File: src/rtl/mdio_defs.sv
// rtl/mdio_defs.sv - shared constants, frame field positions and FSM states for the MDIO master
package mdio_defs;

  // Clause-22 start and opcode values
  localparam logic [1:0] ST_C22 = 2'b01;
  localparam logic [1:0] OP_WR  = 2'b01;
  localparam logic [1:0] OP_RD  = 2'b10;

  // Transaction word field positions
  localparam int ST_MSB    = 31;
  localparam int ST_LSB    = 30;
  localparam int OP_MSB    = 29;
  localparam int OP_LSB    = 28;
  localparam int PHY_MSB   = 27;
  localparam int PHY_LSB   = 23;
  localparam int REG_MSB   = 22;
  localparam int REG_LSB   = 18;
  localparam int TA_MSB    = 17;
  localparam int TA_LSB    = 16;
  localparam int DATA_MSB  = 15;
  localparam int DATA_LSB  = 0;

  // Frame cell layout
  localparam int FRAME_LEN = 32;
  localparam int FRAME_MSB = 31;
  localparam int TA_CELL   = 14;  // first cell released on a read
  localparam int RD_CELL   = 16;  // first cell carrying PHY read data

  typedef enum logic [1:0] {
    S_IDLE     = 2'd0,
    S_PREAMBLE = 2'd1,
    S_FRAME    = 2'd2,
    S_DONE     = 2'd3
  } state_e;

endpackage

File: src/rtl/mdio_clk_gen.sv
// rtl/mdio_clk_gen.sv - MDC divider with rise/fall strobes marking the clk edge where MDC changes
module mdio_clk_gen #(
  parameter int HALF_PERIOD = 2
) (
  input  logic clk,
  input  logic reset,
  input  logic en,
  output logic mdc,
  output logic mdc_rise,
  output logic mdc_fall
);

  localparam int CW = $clog2(HALF_PERIOD) + 1;

  logic [CW-1:0] cnt_q, cnt_d;
  logic          mdc_q, mdc_d;
  logic          last;

  assign last     = (cnt_q == CW'(HALF_PERIOD - 1));
  // Strobes are high in the cycle whose closing edge toggles MDC
  assign mdc_rise = en & last & ~mdc_q;
  assign mdc_fall = en & last &  mdc_q;
  assign mdc      = mdc_q;

  // Count half-periods while enabled; park MDC low and restart the count when disabled
  always_comb begin
    cnt_d = cnt_q;
    mdc_d = mdc_q;
    if (!en) begin
      cnt_d = '0;
      mdc_d = 1'b0;
    end else if (last) begin
      cnt_d = '0;
      mdc_d = ~mdc_q;
    end else begin
      cnt_d = cnt_q + CW'(1);
    end
  end

  // Divider state registers
  always_ff @(posedge clk) begin
    if (reset) begin
      cnt_q <= '0;
      mdc_q <= 1'b0;
    end else begin
      cnt_q <= cnt_d;
      mdc_q <= mdc_d;
    end
  end

endmodule

File: src/rtl/mdio_master_ctrl.sv
// rtl/mdio_master_ctrl.sv - Clause-22 MDIO station-management sequencer (preamble, frame, read capture)
module mdio_master_ctrl #(
  parameter int HALF_PERIOD = 2,
  parameter int PRE_LEN     = 32
) (
  input  logic        clk,
  input  logic        reset,
  input  logic        t_valid,
  input  logic [31:0] t_data,
  output logic        t_ready,
  output logic        mdc,
  output logic        mdio_out,
  output logic        mdio_oe,
  input  logic        mdio_in,
  output logic [15:0] rd_data,
  output logic        done,
  output logic        err
);

  import mdio_defs::*;

  state_e      state_q, state_d;
  logic [31:0] word_q, word_d;
  logic        is_read_q, is_read_d;
  logic [5:0]  bit_cnt_q, bit_cnt_d;
  logic [15:0] shift_q, shift_d;
  logic        mdio_out_q, mdio_out_d;
  logic        mdio_oe_q, mdio_oe_d;
  logic [15:0] rd_data_q, rd_data_d;
  logic        t_ready_q, t_ready_d;
  logic        done_q, done_d;
  logic        err_q, err_d;

  logic        clk_en;
  logic        mdc_rise;
  logic        mdc_fall;
  logic [5:0]  nxt_cnt;
  logic [4:0]  frame_idx;
  logic        released;

  // MDC only runs while a preamble or frame is being shifted out
  assign clk_en = (state_q == S_PREAMBLE) || (state_q == S_FRAME);

  mdio_clk_gen #(
    .HALF_PERIOD(HALF_PERIOD)
  ) u_clk_gen (
    .clk      (clk),
    .reset    (reset),
    .en       (clk_en),
    .mdc      (mdc),
    .mdc_rise (mdc_rise),
    .mdc_fall (mdc_fall)
  );

  // Next-state: cells advance on MDC fall, read bits are captured on MDC rise
  always_comb begin
    state_d    = state_q;
    word_d     = word_q;
    is_read_d  = is_read_q;
    bit_cnt_d  = bit_cnt_q;
    shift_d    = shift_q;
    mdio_out_d = mdio_out_q;
    mdio_oe_d  = mdio_oe_q;
    rd_data_d  = rd_data_q;
    t_ready_d  = t_ready_q;
    done_d     = 1'b0;
    err_d      = 1'b0;
    nxt_cnt    = bit_cnt_q + 6'd1;
    frame_idx  = 5'(6'd31 - nxt_cnt);
    released   = is_read_q && (nxt_cnt >= 6'(TA_CELL));

    case (state_q)
      S_IDLE: begin
        if (t_valid && t_ready_q) begin
          if (t_data[ST_MSB:ST_LSB] == ST_C22) begin
            word_d     = t_data;
            is_read_d  = (t_data[OP_MSB:OP_LSB] == OP_RD);
            bit_cnt_d  = 6'd0;
            shift_d    = 16'h0000;
            mdio_out_d = 1'b1;
            mdio_oe_d  = 1'b1;
            t_ready_d  = 1'b0;
            state_d    = S_PREAMBLE;
          end else begin
            err_d = 1'b1;
          end
        end
      end

      S_PREAMBLE: begin
        if (mdc_fall) begin
          mdio_oe_d = 1'b1;
          if (bit_cnt_q == 6'(PRE_LEN - 1)) begin
            bit_cnt_d  = 6'd0;
            mdio_out_d = word_q[FRAME_MSB];
            state_d    = S_FRAME;
          end else begin
            bit_cnt_d  = nxt_cnt;
            mdio_out_d = 1'b1;
          end
        end
      end

      S_FRAME: begin
        if (mdc_rise && is_read_q && (bit_cnt_q >= 6'(RD_CELL))) begin
          shift_d = {shift_q[14:0], mdio_in};
        end
        if (mdc_fall) begin
          if (bit_cnt_q == 6'(FRAME_LEN - 1)) begin
            bit_cnt_d  = 6'd0;
            mdio_out_d = 1'b1;
            mdio_oe_d  = 1'b0;
            state_d    = S_DONE;
          end else begin
            bit_cnt_d  = nxt_cnt;
            // Released cells still drive a harmless 1 into the (disabled) pad driver
            mdio_out_d = released ? 1'b1 : word_q[frame_idx];
            mdio_oe_d  = ~released;
          end
        end
      end

      S_DONE: begin
        if (is_read_q) begin
          rd_data_d = shift_q;
        end
        done_d    = 1'b1;
        t_ready_d = 1'b1;
        state_d   = S_IDLE;
      end

      default: begin
        state_d = S_IDLE;
      end
    endcase
  end

  // Register FSM state, datapath and all outputs
  always_ff @(posedge clk) begin
    if (reset) begin
      state_q    <= S_IDLE;
      word_q     <= 32'h0000_0000;
      is_read_q  <= 1'b0;
      bit_cnt_q  <= 6'd0;
      shift_q    <= 16'h0000;
      mdio_out_q <= 1'b1;
      mdio_oe_q  <= 1'b0;
      rd_data_q  <= 16'h0000;
      t_ready_q  <= 1'b1;
      done_q     <= 1'b0;
      err_q      <= 1'b0;
    end else begin
      state_q    <= state_d;
      word_q     <= word_d;
      is_read_q  <= is_read_d;
      bit_cnt_q  <= bit_cnt_d;
      shift_q    <= shift_d;
      mdio_out_q <= mdio_out_d;
      mdio_oe_q  <= mdio_oe_d;
      rd_data_q  <= rd_data_d;
      t_ready_q  <= t_ready_d;
      done_q     <= done_d;
      err_q      <= err_d;
    end
  end

  assign t_ready  = t_ready_q;
  assign mdio_out = mdio_out_q;
  assign mdio_oe  = mdio_oe_q;
  assign rd_data  = rd_data_q;
  assign done     = done_q;
  assign err      = err_q;

endmodule
File: config.mk
export PLATFORM = asap7
export DESIGN_NAME = mdio_master_ctrl
export DESIGN_NICKNAME = d
export VERILOG_FILES = /design/src/rtl/mdio_defs.sv /design/src/rtl/mdio_clk_gen.sv /design/src/rtl/mdio_master_ctrl.sv
export SDC_FILE = /design/constraint.sdc
export NUM_CORES = 1
export LEC_CHECK = 0
export BUFFER_PORTS_ARGS = -buffer_cell BUFx4_ASAP7_75t_R
export CAP_MARGIN = 20
export CORE_AREA = 1 1 13.7 10.1
export CORNER = BC
export CTS_BUF_LIST = BUFx4_ASAP7_75t_R
export DETAILED_ROUTE_END_ITERATION = 6
export DIE_AREA = 0 0 14.7 11.1
export GPL_TIMING_DRIVEN = 0
export PLACE_DENSITY = 0.75
export SYNTH_ARGS = -nofsm -noshare
export SYNTH_HDL_FRONTEND = slang
export SYNTH_SLANG_ARGS = --single-unit
File: constraint.sdc
# times in ps, capacitances in fF
create_clock -name clk -period 239 [get_ports clk]
set_input_delay 0 -clock clk [delete_from_list [all_inputs] [get_ports clk]]
set_output_delay 0 -clock clk [all_outputs]
set_load 2 [all_outputs]
---- Word-level counts from Yosys, hierarchy flattened ----
Cells that the tools add are included.
storage, ports and cells
  bits in writable memories ............... 0
  memories kept ........................... 0
  logic and storage cells ................. 98
  memory bits (read-only) ................. 0
  output and inout port bits .............. 22
  input port bits ......................... 36
  bits in registers ....................... 81
  latch bits .............................. 0
cells by class
  reductions and logical operators ........ 21
  add/sub/neg operators ................... 3
  $mul .................................... 0
  divide/modulo/power cells ............... 0
  shifts and indexed selects .............. 0
  bitwise logic cells ..................... 8
  muxes and demuxes ....................... 35
  $lt $le $gt $ge ......................... 3
  equality and inequality tests ........... 15
operator list
  cell                                                                                 count
  16-bit 2-to-1 mux                                                                    3
  16-bit one-hot mux with 2 select lines                                               1
  6-bit 2-to-1 mux                                                                     4
  1-bit 2-to-1 mux                                                                     15
  2-bit 2-to-1 mux                                                                     6
  6-bit one-hot mux with 2 select lines                                                1
  2-bit by 1-bit != test with 1-bit output, second input constant                      4
  2-bit != test, second input constant                                                 4
  2-bit one-hot mux with 4 select lines                                                1
  4-bit AND reduction                                                                  2
  6-bit by 1-bit adder with 6-bit output, second input constant                        1
  2-bit by 1-bit == test with 1-bit output, second input constant                      3
  2-bit == test, second input constant                                                 3
  6-bit by 5-bit == test with 1-bit output, second input constant                      1
  6-bit by 4-bit greater-or-equal comparator with 1-bit output, second input constant  1
  6-bit by 5-bit greater-or-equal comparator with 1-bit output, second input constant  1
  5-bit by 6-bit less-than comparator with 1-bit output, second input constant         1
  1-bit one-hot mux with 3 select lines                                                2
  3-bit AND reduction                                                                  2
  6-bit AND reduction                                                                  1
  2-bit nonzero test                                                                   3
  3-bit OR reduction                                                                   2
  1-bit binary-select mux with 5-bit select                                            1
  1-bit NOT                                                                            5
  11 further kinds                                                                     17

---- Logic depth before layout (Yosys ltp) ----
Gate-level depths: netlist of the first run.
  depth after elaboration ................. 8
  mapped depth ............................ 8
  mapped depth without buffers ............ 6

---- By module ----
A second synthesis of the first run with hierarchy kept.
second synthesis, totals
  cells, all modules ...................... 426
  area total of the unflattened synthesis .. 55.812 µm²
by module, submodules not included
  module            cells each  area an instance (µm²)  seq. area each (µm²)  instances
  mdio_master_ctrl  412         53.888                  22.745                1
  mdio_clk_gen      14          1.925                   0.875                 1

---- Least setup slack after synthesis of the first run ----
No wires, ideal clock.
  kind .................................... reg2reg
  start ................................... register state_q[1]
  end ..................................... register bit_cnt_q[3]
  data required time ...................... 224.0 ps
  buffers on the path ..................... 2
  arrival time ............................ 189.8 ps
  setup time .............................. 15.0 ps
  stages on the path, launching flop included .. 9
  setup slack ............................. 34.2 ps
  clock period less this slack ............ 204.8 ps
  cells stage by stage .................... DFFHQNx1 > BUFx6f > NAND2x1 > OR5x1 > BUFx3 > AND2x4 > AO21x2 > OAI22x1 > AND2x2
between the ends
  word-level cells in the longest chain between the ends .. 6
  elaborated cells on any way between the ends .. 13
  classes of those cells .................. eq/ne (5); mux (1); bitwise (2); reduce/logical (5)
RTL lines
  item                                                                       RTL line                                        source
  from (decl)                                                                mdio_master_ctrl.sv:22                          state_e state_q, state_d;
  from (signal assigned)                                                     mdio_master_ctrl.sv:153                         state_q <= state_d;
  2-bit by 1-bit == test with 1-bit output or 2-bit == test (tied branches)  mdio_master_ctrl.sv:42, mdio_master_ctrl.sv:72
  1-bit logical OR                                                           mdio_master_ctrl.sv:42                          assign clk_en = (state_q == S_PREAMBLE) || (state_q == S_FRAME);
  1-bit AND (2 in a row)                                                     mdio_clk_gen.sv:22                              assign mdc_fall = en & last & mdc_q;
  2-bit by 1-bit != test with 1-bit output (no source line)                  --
  4-bit AND reduction (no source line)                                       --
  to (signal assigned)                                                       mdio_master_ctrl.sv:156                         bit_cnt_q <= bit_cnt_d;
  to (decl)                                                                  mdio_master_ctrl.sv:25                          logic [5:0] bit_cnt_q, bit_cnt_d;
Parallel ways exist; a longest one is shown, timed or not.
A chain may end at the register's enable or synchronous reset.

---- Worst setup path in the final report of the first run ----
  start ................................... register state_q[0]
  end ..................................... register bit_cnt_q[4]
The elaborated chain is that of the path after synthesis.

==> results of run 1 <==
==> logic make-up after synthesis <==
group,Yosys count,share of synthesized area [%]
compound gates,114,24.82
xor+xnor,3,0.8912
flops,81,43.75
buf+inv,67,7.561
simple gates,137,22.98
==> area by class of cell <==
| type | instances | area (µm²) |
|---|---|---|
| Buffer | 29 | 2.406 |
| Clock buffer | 9 | 0.9185 |
| Clock inverter | 7 | 0.5686 |
| Fill cell | 563 | 42.33 |
| Inverter | 38 | 1.677 |
| Multi-Input combinational cell | 254 | 26.29 |
| Sequential cell | 81 | 23.62 |
| Tap cell | 66 | 1.925 |
| Timing Repair Buffer | 154 | 12.86 |
==> worst paths after layout <==
path                                              start                        end  slack (ps)  cells past startpoint
worst max register to register  state_q[0]$_SDFFE_PP0P_  bit_cnt_q[4]$_SDFFE_PP0P_          22                      8
worst max-delay path            state_q[0]$_SDFFE_PP0P_  bit_cnt_q[4]$_SDFFE_PP0P_          22                      8
worst min-delay path                          t_data[7]     word_q[7]$_SDFFE_PP0P_           4                      4
worst min register to register  word_q[30]$_SDFFE_PP0P_    word_q[30]$_SDFFE_PP0P_          37                      1
==> cells in the mapped netlist (all sizes together) <==
master / n / area, µm²
XOR2: 2 / 0.3208
AO21: 10 / 0.8894
AND3: 6 / 0.5249
NOR3: 1 / 0.1604
AND4: 2 / 0.2041
AO221: 2 / 0.2916
OR5: 2 / 0.2333
INV: 38 / 1.677
AO32: 1 / 0.1166
OAI22: 7 / 1.021
OA22: 3 / 0.4374
OAI21: 3 / 0.3499
OR2: 4 / 0.3499
NOR2: 26 / 2.391
AOI21: 8 / 0.9331
AOI211: 2 / 0.3499
OA211: 53 / 6.182
OA222: 2 / 0.3499
NAND2: 53 / 4.636
DFFHQN: 81 / 23.62
AND2: 13 / 1.196
BUF: 29 / 2.406
OA21: 22 / 2.245
OR4: 5 / 0.5249
OR3: 25 / 2.187
AO31: 1 / 0.2333
XNOR2: 1 / 0.1604
==> worst register-to-register path, stage delays in order (launching register included) <==
cell	delay [ps]
DFFHQNx1	41
BUFx6f	16
NAND2x1	10
OR5x1	39
BUFx3	24
AND2x4	23
AO21x2	27
OAI22x1	13
AND2x2	16
==> where the power goes <==
group          total, mW  internal, mW  switching, mW  leakage (nW)
sequential         0.536         0.526        0.00987          13.2
clock              0.302         0.107          0.195          1.09
combinational      0.130        0.0787         0.0513          33.1
==> registers in the layout, indices dropped and copies added, names as in the netlist, 2 cells and up <==
register	cells
shift_q	16
state_q	2
u_clk_gen.cnt_q	2
word_q	32
rd_data	16
bit_cnt_q	6
==> placed cells by master (no fill, tap or decap), types with 4 or more instances in the layout <==
cell type and count:
OR3x1 25, OR2x2 4, DFFHQNx1 81, AND2x2 12, INVx1 37, BUFx4 65, BUFx2 119, BUFx3 5
OA21x2 22, NOR2x1 24, OA211x2 53, AO21x1 9, NAND2x1 53, AND3x1 6, AOI21x1 8, OAI22x1 7
OR4x1 4
==> timing repair <==
action | CTS | global route
hold buffers | 95 | 3
endpoints found under the hold margin | 56 | 3
gates resized for setup | 0 | 0
==> routing by layer <==
layer	GRT usage [%]	share of wire [%]	vias up	wire length, µm
M1	-	-	1716	-
M2	21.38	41	2261	461
M3	15.81	45	254	508
M4	3.106	9.9	50	111
M5	2.763	3.5	2	39
M6	0	0.089	0	1
M7	0	0	-	0
==> metrics by stage <==
step	std cells	power (mW)	setup WS, ps	util (%)
CTS	635	0.9670	23.74	62.21
detailed placement	524	0.6503	21.19	54.74
finish	638	0.9676	21.60	62.41
global route	638	0.9896	15.50	62.41
global placement	524	0.6497	20.43	54.74
floorplan	402	0.6187	34.18	-
==> impl_metrics.toml, run 1 <==
[run_status]
status = "finished, final reports clean"

[worst_setup_path]
worstSetupEndpointType = "flop"
slowest_delay_ps = 41
required_ps = 280
crit_buf_inv = 2
worstPathArrival_ps = 258
crit_fanout = 10
slowest_stage = "DFFHQNx1"
cp_top_family = "simple AND/OR/NAND/NOR gates"
path_class = "flop to flop"
crit_chain = "BUFx6f > NAND2x1 > OR5x1 > BUFx3 > AND2x4 > AO21x2 > OAI22x1 > AND2x2"
critPathLaunchType = "flop"

[floorplan]
start_util_pct = 47.95
ioPinCount = 58
core_area_um2 = 112.6
die-area_um2 = 163.2
fp.dieH_um = 11.10
rows = 33
die_w_um = 14.70

[clocking]
clock-root-buffer = "BUFx4"
ctsHtreeMaxLevel = 3
cts_inserted_buffers = 9
cts_buffer_depth = 2
clk_latency_ps = 50
clock_sinks = 81
clk_pin_slew_ps = 20
cts_setup_buffers = 0
cts_tree = "done"

[route]
wl_per_cell_um = 1.759
wl_um = 1122
drt_pre_antenna_iters = 3
vias = 4283
drc_errors = 0
vias_per_cell = 6.713
ant_nets = 0
drt_iter0_drc = 108

[yosys]
synth_area_um2 = 53.99
ys_seq_area_share_pct = 43.75
synth_nets = 438
syn_area_per_cell_um2 = 0.1343
synth_warnings = 1
syn_inst = 402
synth_seq_cells = 81
synthDistinctLibCells = 34

[layout]
syn2layout_area_growth_pct = 30.14
finish.net_count = 603
drive_gt1_share_pct = 53.32
antenna_cells = 0
final_cell_area_um2 = 70.26

[power_and_ir_drop]
p_leak_nw = 47.46
pwr_density_cell_mw_per_mm2 = 13770
max-vdd-ir-drop_mv = 3.502

[worst_hold_path]
hold_class = "input pin to flop"

[global_routing]
overflow = 0
grt_pass1_vias = 4078
grtUsageTotal_pct = 8.766
grt_pass1_wl_um = 1851
grt_max_degree = 15

[sta]
fin_setup_tns_ps = 0
slew_headroom_pct = 82.19
tightest_slew_ps = 57.00
fin_crit_ps = 217.4
finalHoldViolCount = 0
rsz0062_at_grt = "false"
fmax_ghz = 4.600
drv_slew = 0
timing.final.crit_share_pct = 90.96
clock_skew_ps = 4.737
hold_ws_ps = 3.696
finalSetupViolCount = 0

[flow_run]
drv_cap = 0

[placed_design]
dpl.hpwl_um = 791.1
post_dp_cell_area_um2 = 61.63
port_buffers = 56
gp_congestion = 0.5966
No activity file was read; power rests on OpenSTA's default activity.
==> run 2, diff against run 1 <==
PLACE_DENSITY = 0.7   (was 0.75)
==> run 2 against run 1 <==
Register-to-register slack hardly changed. Worst hold slack worse by 2.8 ps. Clock power decreased by 6%. Clock skew decreased by 1.8 ps. Via count is 0.93% lower. Flip-flop and latch count did not move. Non-clock buffer count shrank 5. Global-route usage grew 0.44 points. Sequential power barely moved. Critical endpoint is now bit_cnt_q[2]$_SDFFE_PP0P_. Largest power group unchanged.
==> impl_metrics.toml, run 2 (synthesis results as in run 1) <==
[sta]
finalSetupViolCount = 0
fmax_ghz = 4.575
tightest_slew_ps = 57.44
fin_ws_ps = 20.42
fin_crit_ps = 218.6
hold_ws_ps = 0.9000
fin_setup_tns_ps = 0
rsz0062_at_grt = "false"
drv_slew = 0
timing.final.crit_share_pct = 91.46
finalHoldViolCount = 0
clock_skew_ps = 2.984
slew_headroom_pct = 82.05

[worst_setup_path]
cp_top_family = "simple AND/OR/NAND/NOR gates"
cp.depth = 8
startpoint = "state_q[1]$_SDFFE_PP0P_"
crit_buf_inv = 2
crit_path_end = "bit_cnt_q[2]$_SDFFE_PP0P_"
rr_worst_depth = 8
critPathLaunchType = "flop"
slowest_delay_ps = 40
slowest_stage = "DFFHQNx1"
required_ps = 278
worstPathArrival_ps = 258
reg2reg_from = "state_q[1]$_SDFFE_PP0P_"
worstSetupEndpointType = "flop"
crit_chain = "BUFx6f > NAND2x1 > OR5x1 > BUFx3 > AND2x4 > AO21x2 > OAI22x1 > AND2x2"
ff2ff_setup_slack_ps = 20
r2r_end = "bit_cnt_q[2]$_SDFFE_PP0P_"
crit_fanout = 10
path_class = "flop to flop"

[placed_design]
preCtsSetupSlack_ps = 19.27
gp_congestion = 0.5852
port_buffers = 56
dpl.hpwl_um = 797.6
post_dp_cell_area_um2 = 61.63
placed_cells = 524

[route]
vias = 4243
wl_per_cell_um = 1.862
ant_nets = 0
vias_per_cell = 6.714
drt_pre_antenna_iters = 3
drc_errors = 0
drt_iter0_drc = 106
wl_m3_um = 541
wl_m2_um = 486
wl_um = 1177
wl_m4_um = 97
routed.top_layer = "M5"

[clocking]
cts_tree = "done"
clock_sinks = 81
cts_resized = 0
cts_inserted_buffers = 9
clk_latency_ps = 47
cts_setup_buffers = 0
clk_pin_slew_ps = 19
cts_buffer_depth = 2
ctsHtreeMaxLevel = 3
clock-root-buffer = "BUFx4"

[power_and_ir_drop]
finalPower_mw = 0.9503
pwr_density_cell_mw_per_mm2 = 13620
max-vdd-ir-drop_mv = 3.940
p_leak_nw = 47.01
power.switching_mw = 0.2382
pwr-share-seq_pct = 56.5
pwr-share-comb_pct = 13.6
switching_share_pct = 25.07
clockPowerShare_pct = 30.0
internal_power_mw = 0.7120

[floorplan]
die_w_um = 14.70
start_util_pct = 47.95
fp.dieH_um = 11.10
core_area_um2 = 112.6
rows = 33
die-area_um2 = 163.2
ioPinCount = 58

[layout]
antenna_cells = 0
drive_gt1_share_pct = 52.83
syn2layout_area_growth_pct = 29.19
stdcell_count = 632
final_common_cell = "BUFx2"
fin_util_pct = 61.95
final_cell_area_um2 = 69.75
final_cell_mix = "114 x BUFx2, 81 x DFFHQNx1, 66 x BUFx4"
regMostFlops = "word_q"
finish.net_count = 598
largest_register_ffs = 32

[run_status]
status = "finished, final reports clean"

[global_routing]
grt_pass1_wl_um = 1931
grtUsageTotal_pct = 9.210
overflow = 0
grt_max_degree = 13
grt_pass1_vias = 4109

[worst_hold_path]
hold_class = "input pin to flop"
min_path_cells = 4

[flow_run]
drv_cap = 0
[run 2: cell types whose count changed in the layout (fill, tap and decap cells not counted)]
| cell | before | now |
|---|---|---|
| BUFx2 | 119 | 114 |
| INVx5 | 1 | 0 |
| INVx3 | 2 | 0 |
| BUFx4 | 65 | 66 |
| INVx2 | 2 | 5 |
| INVx4 | 3 | 1 |
[run 2: worst min path at each step]
stage	start	end
floorplan	t_data[31]	err$_SDFF_PP0_
global placement	reset	word_q[31]$_SDFFE_PP0P_
detailed placement	reset	word_q[31]$_SDFFE_PP0P_
CTS	t_data[18]	word_q[18]$_SDFFE_PP0P_
global route	t_data[23]	word_q[23]$_SDFFE_PP0P_
finish	t_data[20]	word_q[20]$_SDFFE_PP0P_
[run 2: worst register-to-register path, stage delays in order (launching register included)]
cell      delay (ps)
DFFHQNx1          40
BUFx6f            17
NAND2x1           10
OR5x1             40
BUFx3             24
AND2x4            23
AO21x2            27
OAI22x1           14
AND2x2            17
[run 2: area by class of cell]
type                            instances  area [µm²]
Fill cell                             568       42.84
Multi-Input combinational cell        254       26.29
Sequential cell                        81       23.62
Timing Repair Buffer                  149       12.50
Buffer                                 29       2.406
Tap cell                               66       1.925
Inverter                               38       1.677
Clock buffer                           10       1.021
Clock inverter                          5      0.3208
[run 2: power by group through the flow]
stage	Combinational, mW	Clock [mW]	Sequential (mW)
6_report	0.129	0.285	0.536
3_5_place_dp	0.0946	0	0.556
4_1_cts	0.126	0.287	0.537
5_1_grt	0.135	0.300	0.537
3_3_place_gp	0.0940	0	0.556
2_1_floorplan	0.0639	0	0.555
[run 2: layer usage]
| metal | vias to the layer above | GRT usage (%) |
|---|---|---|
| M4 | 52 | 2.711 |
| M3 | 218 | 16.93 |
| M6 | 0 | 0 |
| M7 | - | 0 |
| M2 | 2268 | 22.39 |
| M1 | 1705 | - |
| M5 | 0 | 3.099 |
[run 2: what timing repair did]
item	CTS	global route
hold buffers	89	4
setup endpoints to repair	0	0
hold endpoints to repair	56	4
==> run 3, diff against run 2 <==
REMOVE_ABC_BUFFERS = 1   (was unset)
==> run 3 against run 2 <==
Combinational power barely moved. Flip-flop and latch count did not move. Critical path depth fell by 2. Sequential share of layout area rose by 0.70 points. Clock skew rose by 0.089 ps.
==> impl_metrics.toml, run 3 (synthesis results as in run 1) <==
[global_routing]
grtUsageTotal_pct = 8.194
overflow = 0
grt_max_degree = 56
grt_pass1_vias = 3861
grt_pass1_wl_um = 1744

[route]
wl_um = 1066
ant_nets = 0
vias = 4092
vias_per_cell = 6.719
drc_errors = 0
wl_per_cell_um = 1.750
drt_pre_antenna_iters = 4
drt_iter0_drc = 131

[worst_setup_path]
worstSetupEndpointType = "flop"
required_ps = 285
critPathLaunchType = "flop"
path_class = "flop to flop"
crit_chain = "OR4x2 > NOR2x2 > AOI211x1 > OR4x1 > OR4x1 > OA211x2"
r2r_end = "mdio_out$_SDFFE_PP1P_"
slowest_delay_ps = 68
slowest_stage = "DFFHQNx1"
rr_worst_depth = 6
cp_top_family = "simple AND/OR/NAND/NOR gates"
worstPathArrival_ps = 278
ff2ff_setup_slack_ps = 7
crit_buf_inv = 0
cpMostUsedCell = "OR4x1"
reg2reg_from = "bit_cnt_q[2]$_SDFFE_PP0P_"
crit_fanout = 12

[floorplan]
fp.dieH_um = 11.10
start_util_pct = 47.95
die_w_um = 14.70
ioPinCount = 58
die-area_um2 = 163.2
rows = 33
core_area_um2 = 112.6

[power_and_ir_drop]
pwr_density_cell_mw_per_mm2 = 14070
p_leak_nw = 45.37
max-vdd-ir-drop_mv = 3.831

[clocking]
clock-root-buffer = "BUFx4"
cts_inserted_buffers = 9
clock_sinks = 81
clk_latency_ps = 47
cts_buffer_depth = 2
cts_tree = "done"
ctsHtreeMaxLevel = 3
clk_pin_slew_ps = 18

[sta]
drv_slew = 0
fin_crit_ps = 231.7
fin_ws_ps = 7.303
rsz0062_at_grt = "false"
finalHoldViolCount = 0
timing.final.crit_share_pct = 96.94
slew_headroom_pct = 60.44
finalSetupViolCount = 0
fmax_ghz = 4.316
tightest_slew_ps = 126.6
clock_skew_ps = 3.074
hold_ws_ps = 1.721

[worst_hold_path]
holdCritStartpoint = "t_data[0]"
min_to = "word_q[0]$_SDFFE_PP0P_"
min_path_cells = 4
hold_class = "input pin to flop"

[placed_design]
preCtsSetupSlack_ps = -36.57
gp_congestion = 0.5512
port_buffers = 57
dpl.hpwl_um = 639.9

[run_status]
status = "finished, final reports clean"

[layout]
largest_register_ffs = 32
syn2layout_area_growth_pct = 26.65
antenna_cells = 0
final_cell_mix = "90 x BUFx2, 80 x DFFHQNx1, 69 x BUFx4"
finish.net_count = 574
drive_gt1_share_pct = 51.01
final_common_cell = "BUFx2"
regMostFlops = "word_q"

[flow_run]
drv_cap = 0
-- run 3: cell types whose count changed in the layout (fill, tap and decap cells not counted) --
cell	previous run	this run
BUFx6f	3	0
DFFHQNx1	81	80
BUFx16f	0	1
BUFx4	66	69
OR5x2	0	1
BUFx10	0	1
BUFx2	114	90
INVx4	1	0
INVx3	0	1
DFFHQNx2	0	1
BUFx3	5	4
INVx2	5	4
-- run 3: worst max-delay path by stage --
stage / from / endpoint / slack, ps / cells past startpoint
CTS: bit_cnt_q[2]$_SDFFE_PP0P_ / mdio_out$_SDFFE_PP1P_ / 10 / 6
floorplan: state_q[1]$_SDFFE_PP0P_ / shift_q[10]$_SDFFE_PP0P_ / -130 / 5
finish: bit_cnt_q[2]$_SDFFE_PP0P_ / mdio_out$_SDFFE_PP1P_ / 7 / 6
global placement: state_q[1]$_SDFFE_PP0P_ / shift_q[8]$_SDFFE_PP0P_ / -180 / 5
global route: bit_cnt_q[2]$_SDFFE_PP0P_ / mdio_out$_SDFFE_PP1P_ / 4 / 6
detailed placement: state_q[1]$_SDFFE_PP0P_ / mdio_out$_SDFFE_PP1P_ / -37 / 6
-- run 3: cell type report --
cell class | instances | area, µm²
Multi-Input combinational cell | 255 | 26.42
Clock inverter | 4 | 0.2479
Sequential cell | 81 | 23.63
Fill cell | 617 | 44.21
Clock buffer | 12 | 1.225
Timing Repair Buffer | 153 | 13.25
Inverter | 38 | 1.677
Tap cell | 66 | 1.925
-- run 3: metal layers --
| layer | share of wire (%) | routed length (µm) | GRT usage, % | vias to the layer above |
|---|---|---|---|---|
| M3 | 45 | 484 | 14.67 | 181 |
| M7 | 0 | 0 | 0 | - |
| M4 | 6.7 | 71 | 2.490 | 51 |
| M2 | 44 | 467 | 20.27 | 2196 |
| M1 | - | - | - | 1662 |
| M5 | 3.9 | 42 | 2.815 | 2 |
| M6 | 0 | 0 | 0 | 0 |
-- run 3: what timing repair did --
item / CTS / global route
setup buffers: 4 / 0
hold buffers: 81 / 9
endpoints found under the hold margin: 54 / 9
resized for setup: 1 / 0
setup endpoints to repair: 29 / 0
-- run 3: where the power goes --
part / internal (mW) / total [mW] / leakage, nW / switching [mW]
clock: 0.126 / 0.298 / 1.06 / 0.173
sequential: 0.527 / 0.538 / 13.3 / 0.0105
combinational: 0.0766 / 0.126 / 31.0 / 0.0494
-- run 3: worst reg2reg max path, delay by kind of cell (launching register included) --
kind / cells / stage delay, ps
AOI/OAI and AO/OA: 2 / 41
DFF: 1 / 68
and+or+nand+nor: 4 / 122
-- run 3: stage by stage --
| stage | cell area, µm² | power (mW) | TNS (ps) | std cells | utilization [%] |
|---|---|---|---|---|---|
| floorplan | 51.58 | 0.6150 | -5234 | 373 | - |
| global placement | 59.33 | 0.6506 | -7432 | 496 | 52.69 |
| detailed placement | 59.66 | 0.6463 | -432.0 | 497 | 52.99 |
| CTS | 67.52 | 0.9613 | 0 | 599 | 59.97 |
| global route | 68.38 | 0.9854 | 0 | 609 | 60.74 |
| finish | 68.38 | 0.9619 | 0 | 609 | 60.74 |
